### src/rtl/led_uart_counter_gen.sv
// Free-running up/down LED counter whose every step is also sent as an 8N1-style
// UART frame (optional parity, 1 or 2 stop bits) through a one-deep holding register.
module led_uart_counter_gen #(
  parameter int CNT_WIDTH  = 4,
  parameter int TICK_DIV   = 12_000_000,
  parameter int BAUD_DIV   = 104,
  parameter int PARITY_EN  = 0,
  parameter int PARITY_ODD = 0,
  parameter int STOP_BITS  = 1
) (
  input  logic                 clk,
  input  logic                 reset,
  input  logic                 en,
  input  logic                 up_down,
  output logic [CNT_WIDTH-1:0] led,
  output logic                 tx,
  output logic                 busy,
  output logic                 overrun
);

  localparam int PW       = (TICK_DIV > 1) ? $clog2(TICK_DIV) : 1;
  localparam int STOP_LEN = STOP_BITS * BAUD_DIV;
  localparam int BW       = (STOP_LEN > 2) ? $clog2(STOP_LEN) : 1;

  localparam logic [PW-1:0] PRESC_LAST = PW'(TICK_DIV - 1);
  localparam logic [BW-1:0] BAUD_LAST  = BW'(BAUD_DIV - 1);
  localparam logic [BW-1:0] STOP_LAST  = BW'(STOP_LEN - 1);
  localparam logic          PAR_ODD    = (PARITY_ODD != 0);

  typedef enum logic [2:0] {IDLE, START, DATA, PARITY, STOP} state_t;

  // ---------------------------------------------------------------------------
  // Prescaler and counter
  // ---------------------------------------------------------------------------
  logic [PW-1:0]        presc_q;
  logic                 tick;
  logic [CNT_WIDTH-1:0] cnt_q;
  logic [CNT_WIDTH-1:0] cnt_next;

  assign tick     = en && (presc_q == PRESC_LAST);
  assign cnt_next = up_down ? cnt_q + CNT_WIDTH'(1) : cnt_q - CNT_WIDTH'(1);
  assign led      = cnt_q;

  // NOTE: sequential state is assigned with <= so every flop samples pre-edge values.
  always_ff @(posedge clk or posedge reset) begin
    if (reset) begin
      presc_q <= '0;
    end else if (en) begin
      presc_q <= tick ? '0 : presc_q + PW'(1);
    end
  end

  // ---------------------------------------------------------------------------
  // Holding register: one pending value, newest tick wins
  // ---------------------------------------------------------------------------
  state_t     state_q;
  state_t     state_d;
  logic [7:0] hold_q;
  logic       pend_q;
  logic       overrun_q;
  logic       consume;

  assign consume = (state_q == IDLE) && pend_q;

  always_ff @(posedge clk or posedge reset) begin
    if (reset) begin
      cnt_q     <= '0;
      hold_q    <= '0;
      pend_q    <= 1'b0;
      overrun_q <= 1'b0;
    end else begin
      overrun_q <= 1'b0;
      if (tick) begin
        cnt_q  <= cnt_next;
        hold_q <= 8'(cnt_next);
        pend_q <= 1'b1;
        // Overwriting a value the transmitter is taking this same edge is not a loss.
        overrun_q <= pend_q && !consume;
      end else if (consume) begin
        pend_q <= 1'b0;
      end
    end
  end

  // ---------------------------------------------------------------------------
  // Transmit FSM; tx and busy are computed one cycle ahead and registered
  // ---------------------------------------------------------------------------
  logic [BW-1:0] baud_q, baud_d;
  logic [2:0]    bit_q, bit_d;
  logic [7:0]    shift_q, shift_d;
  logic          par_q, par_d;
  logic          tx_q, tx_d;
  logic          busy_q, busy_d;

  // NOTE: every signal gets a default first so no path through the case infers a latch.
  always_comb begin
    state_d = state_q;
    baud_d  = baud_q + BW'(1);
    bit_d   = bit_q;
    shift_d = shift_q;
    par_d   = par_q;
    tx_d    = tx_q;
    busy_d  = busy_q;
    unique case (state_q)
      IDLE: begin
        baud_d = '0;
        if (pend_q) begin
          state_d = START;
          shift_d = hold_q;
          par_d   = (^hold_q) ^ PAR_ODD;
          tx_d    = 1'b0;
          busy_d  = 1'b1;
        end
      end
      START: begin
        if (baud_q == BAUD_LAST) begin
          state_d = DATA;
          baud_d  = '0;
          bit_d   = '0;
          tx_d    = shift_q[0];
        end
      end
      DATA: begin
        if (baud_q == BAUD_LAST) begin
          baud_d = '0;
          if (bit_q == 3'd7) begin
            if (PARITY_EN != 0) begin
              state_d = PARITY;
              tx_d    = par_q;
            end else begin
              state_d = STOP;
              tx_d    = 1'b1;
            end
          end else begin
            // shift_q[0] is the bit now on the line, so shift_q[1] goes next.
            bit_d   = bit_q + 3'd1;
            shift_d = {1'b0, shift_q[7:1]};
            tx_d    = shift_q[1];
          end
        end
      end
      PARITY: begin
        if (baud_q == BAUD_LAST) begin
          state_d = STOP;
          baud_d  = '0;
          tx_d    = 1'b1;
        end
      end
      STOP: begin
        if (baud_q == STOP_LAST) begin
          state_d = IDLE;
          baud_d  = '0;
          busy_d  = 1'b0;
          tx_d    = 1'b1;
        end
      end
      default: begin
        state_d = IDLE;
        baud_d  = '0;
        tx_d    = 1'b1;
        busy_d  = 1'b0;
      end
    endcase
  end

  always_ff @(posedge clk or posedge reset) begin
    if (reset) begin
      state_q <= IDLE;
      baud_q  <= '0;
      bit_q   <= '0;
      shift_q <= '0;
      par_q   <= 1'b0;
      tx_q    <= 1'b1;
      busy_q  <= 1'b0;
    end else begin
      state_q <= state_d;
      baud_q  <= baud_d;
      bit_q   <= bit_d;
      shift_q <= shift_d;
      par_q   <= par_d;
      tx_q    <= tx_d;
      busy_q  <= busy_d;
    end
  end

  assign tx      = tx_q;
  assign busy    = busy_q;
  assign overrun = overrun_q;

endmodule

### config.mk
export PLATFORM = asap7
export DESIGN_NAME = led_uart_counter_gen
export DESIGN_NICKNAME = d
export VERILOG_FILES = /design/src/rtl/led_uart_counter_gen.sv
export SDC_FILE = /design/constraint.sdc
export NUM_CORES = 1
export LEC_CHECK = 0
export BUFFER_PORTS_ARGS = -buffer_cell BUFx4_ASAP7_75t_R
export CORE_ASPECT_RATIO = 0.9
export CORE_UTILIZATION = 57
export CORNER = TC
export CTS_BUF_LIST = BUFx8_ASAP7_75t_R
export DETAILED_ROUTE_END_ITERATION = 6
export MAX_ROUTING_LAYER = M5
export PLACE_DENSITY = 0.87
export SYNTH_ARGS = -nofsm -noshare
export SYNTH_HDL_FRONTEND = slang
export SYNTH_SLANG_ARGS = --single-unit
### constraint.sdc
# times in ps, capacitances in fF
create_clock -name clk -period 289 [get_ports clk]
set_input_delay 14.45 -clock clk [delete_from_list [all_inputs] [get_ports clk]]
set_output_delay 14.45 -clock clk [all_outputs]
set_load 5 [all_outputs]
==> results.sh, run 1 <==
export IMPL_synth_warning_count=1
export IMPL_setup_worst_path_end_class="flop"
export IMPL_worst_hold_path_type="input port to async pin"
export IMPL_multi_input_area_sq_um=17.07
export IMPL_post_drt_via_cell_ratio=6.400
export IMPL_clock_fmax_mhz=3513
export IMPL_report_final_setup_viol=0
export IMPL_post_synth_cell_area_avg_sq_um=0.1526
export IMPL_post_route_min_period_ps=284.7
export IMPL_minimum_hold_slack_ps=5.852
export IMPL_routabilityCongestion=0.5556
export IMPL_latest_clock_arrival_within_the_worst_skew_pair_ps=50
export IMPL_cpPeakStageDelay_ps=65
export IMPL_syn_inst=246
export IMPL_layout_area_overhead_vs_synth_pct=22.53
export IMPL_grt_total_usage=0.1011
export IMPL_utilization_after_layout=0.7175
export IMPL_drv_max_cap_violation_count=0
export IMPL_cts_tree="done"
export IMPL_outcome="complete, no violations"
export IMPL_globalRoute_totalOverflow=0
export IMPL_post_route_worst_setup_slack_ps=4.323
export IMPL_io_buffer_count=10
export IMPL_nNetsFinal=343
export IMPL_start_util=0.5855
export IMPL_skew_ps=3.187
export IMPL_drt_drc_violations_left=0
export IMPL_synth_seq_cells=49
export IMPL_num_io_pins=11
export IMPL_die_w_um=10.55
export IMPL_finalSetupTns_ps=0
export IMPL_final_max_slew_viol_count=0
export IMPL_diodes=0
export IMPL_die_height_um=9.698
export IMPL_n_fill_cell=316
export IMPL_worst_slew_margin_rel=0.7029
export IMPL_synth_seq_area_share=0.4949
export IMPL_post_synth_main_area_contributors="DFFASRHQNx1, XNOR2x2, OR3x1, XOR2x2, NAND2x1"
export IMPL_h_tree_depth_reported_by_cts=2
export IMPL_fp_dieArea_sq_um=102.3
export IMPL_number_of_global_route_vias_before_repair=2394
export IMPL_crit_path_top_delay_cell="DFFASRHQNx1"
export IMPL_post_synth_num_cell_types=32
export IMPL_ant_nets=0
export IMPL_final_cell_mix="DFFASRHQNx1, TIEHIx1, BUFx3, INVx1"
export IMPL_total_leakage_power_uw=0.03506
export IMPL_pre_cts_slack_ps=2.332
export IMPL_synth_area_leader_cell="DFFASRHQNx1"
export IMPL_vdd_drop_max_uv=3694
export IMPL_synthesis_area_sq_um=37.53
export IMPL_timing_critical_path_arrival_ps=317
export IMPL_clock_path_buffers=2
export IMPL_floorplan_rows=28
export IMPL_critical_path_required_ps=321
export IMPL_hold_viol=0
export IMPL_final_layout_size_suffix_gt1_frac=0.3186
export IMPL_proportion_of_netlist_area_held_by_the_largest_area_contributor=0.4949
export IMPL_seqCellArea_sq_um=18.57
export IMPL_clkSlewWorstSetupHoldPaths_ps=20
export IMPL_crit_chain="OR4x1 > OR4x2 > OR3x2 > OR4x1 > XOR2x2"
export IMPL_fin_total_pwr_uw=456.8
export IMPL_grt_setup_unrepaired="false"
export IMPL_critical_path_class="flop to flop"
export IMPL_wirelength_um=619
export IMPL_tightestPinTransition_ps=95.08
export IMPL_route_vias_total=2528
export IMPL_p_per_area_nw_per_um2=9934
export IMPL_cts_sinks=49
export IMPL_initialDrtViolationCount=88
export IMPL_post_route_period_util=0.9850
export IMPL_cts_inserted_buffers=5
export IMPL_grt_start_max_net_pins=30
export IMPL_wire_per_inst_um=1.567
export IMPL_placeableCoreArea_sq_um=64.09
export IMPL_hpwlAfterDp_um=484.5
export IMPL_global_route_wire_length_before_repair_mm=1.043
export IMPL_crit_top_cell="OR4x1"
export IMPL_critPathLaunchType="flop"
export IMPL_drt_pass1_iter_count=3
export IMPL_worst_path_max_fanout=5
export IMPL_cts_root_buf="BUFx8"
==> power by group <==
part / switching (uW) / internal (uW) / total (uW)
clock network: 74.2 / 66.1 / 140
registers: 19.2 / 176 / 195
logic: 53.1 / 68.7 / 122
total: 146 / 310 / 457
==> kinds of logic (layout without fill, tap and decap cells) <==
group | after synthesis | after routing | share of synthesized area
AO/OA/AOI/OAI | 41 | 41 | 0.1181
flip-flops | 49 | 49 | 0.4949
XOR/XNOR | 19 | 19 | 0.08120
AND/OR/NAND/NOR | 100 | 100 | 0.2498
buffers and inverters | 35 | 80 | 0.04934
adder cells (fa/ha/maj) | 1 | 1 | 0.005439
other | 1 | 49 | 0.001166
==> critical path, delay by kind of cell (launching register included) <==
family / cells / cell delay [ps]
simple gates: 4 / 168
flops: 1 / 65
xor+xnor: 1 / 34
==> flip-flops by register name (all words and copies together) (netlist names) <==
name / flops
shift_q: 4
baud_q: 7
tx: 1
pend_q: 1
overrun: 1
presc_q: 24
busy: 1
hold_q: 4
state_q: 3
bit_q: 3
==> cells in the mapped netlist <==
master,count
OR2x2,6
AND5x1,2
NAND3x1,2
BUFx3,1
DFFASRHQNx1,49
AND2x2,13
NOR2x1,14
AO21x2,1
OAI22x1,1
AO32x1,4
BUFx2,6
OR4x1,11
OR5x1,4
XNOR2x2,10
AND4x1,2
OAI21x1,11
FAx1,1
OR4x2,1
OR3x1,17
AOI21x1,2
NAND2x1,16
AND3x1,10
NOR3x1,1
AO22x1,1
BUFx6f,1
OA21x2,8
INVx1,27
OR3x2,1
TIEHIx1,1
XOR2x2,9
AO21x1,9
OA211x2,4
==> worst paths after layout <==
path / startpoint / endpoint / slack, ps / cells after the start
min in group clk: en / presc_q[0] / 16 / 3
max in group asynchronous: reset / presc_q[14] / 207 / 4
worst max register to register: presc_q[12] / presc_q[22] / 4 / 5
worst max-delay path: presc_q[12] / presc_q[22] / 4 / 5
worst min-delay path: reset / baud_q[0] / 6 / 3
worst min register to register: shift_q[3] / shift_q[3] / 60 / 1
==> repair_timing <==
action,in CTS,in global routing
pin swaps,4,0
setup buffers,0,2
gates cloned,0,0
hold endpoints to repair,20,0
hold buffers,2,0
endpoints found under the setup margin,1,1
resized for setup,0,0
==> through the flow <==
step	instance area, sq um	std cells
CTS	45.81	393
global placement	44.47	383
global route	45.99	395
floorplan	39.67	294
detailed placement	44.47	383
finish	45.99	395
==> routing by layer <==
metal	wire length [um]	part of all wire	vias to the layer above	track usage
M1	-	-	966	-
M2	219	0.35	1411	0.1645
M3	341	0.55	135	0.1716
M4	46	0.074	16	0.02141
M5	11	0.018	0	0.01813
M6	0	0	0	-
M7	0	0	-	-
==> cell type report <==
type                       count  area share
clock buffer                   5     0.01902
clock inverter                 3    0.006975
inverter                      27     0.02600
multi-input combinational    161      0.3713
sequential                    49      0.4039
tap                           56     0.03551
tie                           49     0.04661
timing repair buffer          45     0.09068
No activity file was read; power rests on OpenSTA's default activity.
==> inputs of run 2 (changes only) <==
- REMOVE_ABC_BUFFERS: not set -> 1
==> results.sh, run 2 (synthesis results as in run 1) <==
export IMPL_post_route_worst_setup_slack_ps=3.493
export IMPL_p_clk_frac=0.273
export IMPL_worst_path_max_fanout=4
export IMPL_grt_total_usage=0.09752
export IMPL_worst_r2r_cell_count=5
export IMPL_die_w_um=10.55
export IMPL_layout_area_overhead_vs_synth_pct=21.79
export IMPL_ant_nets=0
export IMPL_setup_reg_to_reg_worst_slack_ps=3
export IMPL_stdcell_count=394
export IMPL_hold_viol=0
export IMPL_cts_tree="done"
export IMPL_place_area_sq_um=44.43
export IMPL_wirelength_um=614
export IMPL_number_of_global_route_vias_before_repair=2275
export IMPL_hpwlAfterDp_um=476.7
export IMPL_post_route_min_period_ps=285.5
export IMPL_drt_pass1_iter_count=4
export IMPL_cts_hold_repair_buffers=0
export IMPL_fp_dieArea_sq_um=102.3
export IMPL_cts_sinks=49
export IMPL_critical_path_required_ps=319
export IMPL_netSwitchingPower_uw=132.0
export IMPL_drv_max_cap_violation_count=0
export IMPL_critPathLaunchType="flop"
export IMPL_h_tree_depth_reported_by_cts=2
export IMPL_initialDrtViolationCount=65
export IMPL_grt_start_max_net_pins=34
export IMPL_routabilityCongestion=0.5615
export IMPL_min_path_cells=2
export IMPL_p_per_area_nw_per_um2=9597
export IMPL_registers_top_by_ff_count="presc_q"
export IMPL_pre_cts_slack_ps=2.239
export IMPL_critical_path_reg2reg_startpoint="presc_q[7]"
export IMPL_tightestPinTransition_ps=144.2
export IMPL_outcome="complete, no violations"
export IMPL_place_detailed_instances=384
export IMPL_post_drt_via_cell_ratio=6.464
export IMPL_critical_path_class="flop to flop"
export IMPL_io_buffer_count=10
export IMPL_route_vias_total=2547
export IMPL_whs_endpoint="presc_q[0]"
export IMPL_report_final_setup_viol=0
export IMPL_total_leakage_power_uw=0.03493
export IMPL_cpPeakStageDelay_ps=61
export IMPL_internal_power_uw=306.6
export IMPL_clock_fmax_mhz=3503
export IMPL_clock_path_buffers=2
export IMPL_largest_register_ff_count=24
export IMPL_worst_slew_margin_rel=0.5493
export IMPL_final_cell_mix="DFFASRHQNx1, TIEHIx1, BUFx3, INVx1, OR3x1"
export IMPL_wire_per_inst_um=1.558
export IMPL_crit_path_top_delay_cell="DFFASRHQNx1"
export IMPL_latest_clock_arrival_within_the_worst_skew_pair_ps=48
export IMPL_cts_inserted_buffers=5
export IMPL_global_route_wire_length_before_repair_mm=1.012
export IMPL_clkSlewWorstSetupHoldPaths_ps=17
export IMPL_path_buf_inv=0
export IMPL_post_route_period_util=0.9879
export IMPL_globalRoute_totalOverflow=0
export IMPL_drt_drc_violations_left=0
export IMPL_reg_largest_list="presc_q x24, baud_q x7"
export IMPL_skew_ps=2.704
export IMPL_holdCritStartpoint="en"
export IMPL_nNetsFinal=344
export IMPL_sw_frac_of_total=0.3009
export IMPL_stdcell_area_sq_um=45.71
export IMPL_timing_critical_path_max_delay_family="simple AND/OR/NAND/NOR gates"
export IMPL_final_max_slew_viol_count=0
export IMPL_die_height_um=9.698
export IMPL_seqPwrFrac=0.445
export IMPL_start_util=0.5855
export IMPL_utilization_after_layout=0.7131
export IMPL_cts_resized=0
export IMPL_vdd_drop_max_uv=3343
export IMPL_regToRegEndpoint="presc_q[22]"
export IMPL_diodes=0
export IMPL_comb_power_share=0.282
export IMPL_setup_worst_path_end_class="flop"
export IMPL_floorplan_rows=28
export IMPL_num_io_pins=11
export IMPL_timing_critical_path_arrival_ps=316
export IMPL_crit_chain="OR4x1 > OR4x2 > OR3x2 > OR4x1 > XOR2x2"
export IMPL_worst_hold_path_type="input port to flop"
export IMPL_crit_top_cell="OR4x1"
export IMPL_placeableCoreArea_sq_um=64.09
export IMPL_fin_total_pwr_uw=438.7
export IMPL_cts_root_buf="BUFx8"
export IMPL_final_layout_size_suffix_gt1_frac=0.3136
-- run 2: changes by cell type in the layout (fill, tap and decap cells not counted), sizes merged --
cell and change:
BUF +1, INV -2
-- run 2: repair_timing --
| action | CTS | global route |
|---|---|---|
| setup endpoints to repair | 1 | 4 |
| setup buffers | 0 | 4 |
| pin swaps | 2 | 9 |
-- run 2: through the flow --
step                setup TNS (ps)  hold slack, ps
floorplan                   -80.00           28.40
global placement                 0           54.04
detailed placement               0           54.99
CTS                              0           1.930
global route               -0.3993          0.9985
finish                           0           2.238
-- run 2: final cells by class --
type                            count  area, sq um
Sequential cell                    49        18.57
Fill cell                         323        18.39
Multi-Input combinational cell    161        17.06
Timing Repair Buffer               46        4.170
Tie cell                           49        2.143
Tap cell                           56        1.633
Inverter                           27        1.196
Clock buffer                        5       0.8748
Clock inverter                      1      0.05832
-- run 2: worst max path at each step --
stage	from	end	slack, ps	cells past startpoint
finish	presc_q[7]	presc_q[22]	3	5
global route	presc_q[12]	presc_q[22]	-0.4	5
CTS	presc_q[2]	presc_q[18]	4	6
detailed placement	presc_q[12]	presc_q[22]	2	5
global placement	presc_q[12]	presc_q[22]	6	5
floorplan	presc_q[2]	presc_q[22]	-35	5
-- run 2: routing by layer --
metal,GRT usage,vias up,wire length [um]
M5,0.01612,0,10
M3,0.1529,139,321
M7,-,-,0
M1,-,966,-
M6,-,0,0
M2,0.1785,1430,228
M4,0.01784,12,53
-- run 2: worst reg2reg max path, stage by stage, from the launching register on --
cell,delay [ps]
DFFASRHQNx1,61
OR4x1,45
OR4x2,54
OR3x2,39
OR4x1,35
XOR2x2,34
-- run 2: power by group through the flow --
stage                     sequential [uW]  clock, uW  combinational, uW
after floorplan                       208          0               68.8
after global placement                198          0                115
after detailed placement              198          0                117
after CTS                             195        121                117
after global routing                  196        127                130
final                                 195        120                124
==> inputs of run 3 (changes only) <==
- CORE_UTILIZATION: 57 -> 30
- PLACE_DENSITY: 0.87 -> 0.56
- REMOVE_ABC_BUFFERS: 1 -> not set
==> results.sh, run 3 (synthesis results as in run 1) <==
export IMPL_worst_path_max_fanout=7
export IMPL_cts_resized=0
export IMPL_netSwitchingPower_uw=139.4
export IMPL_initialDrtViolationCount=100
export IMPL_vdd_drop_max_uv=3438
export IMPL_tightestPinTransition_ps=134.3
export IMPL_die_w_um=13.79
export IMPL_drt_pass1_iter_count=5
export IMPL_layout_area_overhead_vs_synth_pct=24.36
export IMPL_diodes=0
export IMPL_place_area_sq_um=45.17
export IMPL_n_fill_cell=592
export IMPL_m3_length_um=299
export IMPL_registers_top_by_ff_count="presc_q"
export IMPL_total_leakage_power_uw=0.03553
export IMPL_hpwlAfterDp_um=466
export IMPL_comb_power_share=0.271
export IMPL_final_cell_mix="DFFASRHQNx1, TIEHIx1, BUFx3, INVx1"
export IMPL_io_buffer_count=10
export IMPL_p_clk_frac=0.295
export IMPL_fin_total_pwr_uw=446.1
export IMPL_post_route_min_period_ps=285.0
export IMPL_grt_start_max_net_pins=31
export IMPL_reg_largest_list="presc_q x24, baud_q x7"
export IMPL_post_route_period_util=0.9863
export IMPL_m2Wirelength_um=285
export IMPL_clkSlewWorstSetupHoldPaths_ps=19
export IMPL_routed_top_layer="M5"
export IMPL_worst_hold_path_type="input port to async pin"
export IMPL_start_util=0.3041
export IMPL_cts_sinks=49
export IMPL_die_height_um=12.61
export IMPL_setup_worst_path_end_class="flop"
export IMPL_fp_dieArea_sq_um=173.9
export IMPL_clock_fmax_mhz=3508
export IMPL_final_max_slew_viol_count=0
export IMPL_grt_total_usage=0.05913
export IMPL_critical_path_required_ps=321
export IMPL_cts_root_buf="BUFx8"
export IMPL_p_per_area_nw_per_um2=9559
export IMPL_globalRoute_totalOverflow=0
export IMPL_route_vias_total=2478
export IMPL_global_route_wire_length_before_repair_mm=1.045
export IMPL_outcome="complete, no violations"
export IMPL_placeableCoreArea_sq_um=123.4
export IMPL_routabilityCongestion=0.5566
export IMPL_cts_tree="done"
export IMPL_largest_register_ff_count=24
export IMPL_report_final_setup_viol=0
export IMPL_internal_power_uw=306.7
export IMPL_drv_max_cap_violation_count=0
export IMPL_stdcell_area_sq_um=46.67
export IMPL_nNetsFinal=344
export IMPL_timing_critical_path_arrival_ps=317
export IMPL_number_of_global_route_vias_before_repair=2292
export IMPL_final_layout_size_suffix_gt1_frac=0.3206
export IMPL_drt_drc_violations_left=0
export IMPL_post_drt_via_cell_ratio=5.928
export IMPL_wirelength_um=625
export IMPL_latest_clock_arrival_within_the_worst_skew_pair_ps=50
export IMPL_grt_setup_unrepaired="true"
export IMPL_worst_slew_margin_rel=0.5804
export IMPL_num_io_pins=11
export IMPL_finalSetupTns_ps=0
export IMPL_h_tree_depth_reported_by_cts=2
export IMPL_clock_path_buffers=2
export IMPL_m4_wire_len_um=30
export IMPL_critical_path_class="flop to flop"
export IMPL_ant_nets=0
export IMPL_wire_per_inst_um=1.495
export IMPL_critPathLaunchType="flop"
export IMPL_floorplan_rows=39
export IMPL_seqPwrFrac=0.435
export IMPL_setup_reg_to_reg_worst_slack_ps=4
export IMPL_sw_frac_of_total=0.3125
export IMPL_skew_ps=3.105
export IMPL_worst_r2r_cell_count=5
export IMPL_hold_viol=0
export IMPL_cts_inserted_buffers=5
run 3: cell count changes in the layout (fill, tap and decap cells not counted), sizes merged:
cell,change
INV,+2
run 3: stage by stage:
step | setup WS [ps] | instances | util | hold WS [ps]
finish | 3.971 | 418 | 0.3782 | 0.1248
global route | -1.199 | 418 | 0.3782 | 3.898
CTS | 3.864 | 415 | 0.3761 | 3.445
detailed placement | -2.715 | 405 | 0.3661 | 54.46
global placement | -0.6052 | 405 | 0.3661 | 54.24
floorplan | -27.45 | 294 | - | 28.40
run 3: layer usage:
layer,vias up,track usage
M2,1420,0.1103
M5,0,0.008992
M4,16,0.01470
M3,74,0.08769
M7,-,-
M6,0,-
M1,968,-
run 3: path summary, 6_finish.rpt:
| check | from | endpoint |
|---|---|---|
| max reg2reg | presc_q[12] | presc_q[22] |
| min reg2reg | hold_q[3] | shift_q[3] |
| max | presc_q[12] | presc_q[22] |
| max in group asynchronous | reset | state_q[0] |
| min in group clk | en | presc_q[0] |
| min | reset | baud_q[1] |
run 3: final cells by class:
class                      count  area, sq um  area share
clock inverter                 3       0.2041    0.004374
tie                           49        2.143     0.04592
inverter                      27        1.196     0.02562
multi-input combinational    161        17.07      0.3658
tap                           78        2.274     0.04873
clock buffer                   5       0.8748     0.01874
timing repair buffer          46        4.330     0.09278
sequential                    49        18.57      0.3980
run 3: power by group through the flow:
stage          Clock [uW]  Sequential (uW)  Combinational (uW)
3_3_place_gp            0              198                 116
3_5_place_dp            0              198                 117
2_1_floorplan           0              203                75.9
5_1_grt               140              195                 126
6_report              132              194                 121
4_1_cts               135              194                 118
run 3: worst max-delay path, stage by stage, from the launching register on:
cell and delay (ps):
DFFASRHQNx1 62, OR4x1 45, OR4x2 53, OR3x2 39, OR4x1 35, XOR2x2 34
run 3: repair_timing:
| action | in CTS | in global routing |
|---|---|---|
| setup buffers | 1 | 3 |
| endpoints found under the setup margin | 2 | 6 |
| cloned | 0 | 0 |
| hold endpoints to repair | 1 | 0 |
| pin swaps | 4 | 4 |
| hold buffers | 1 | 0 |
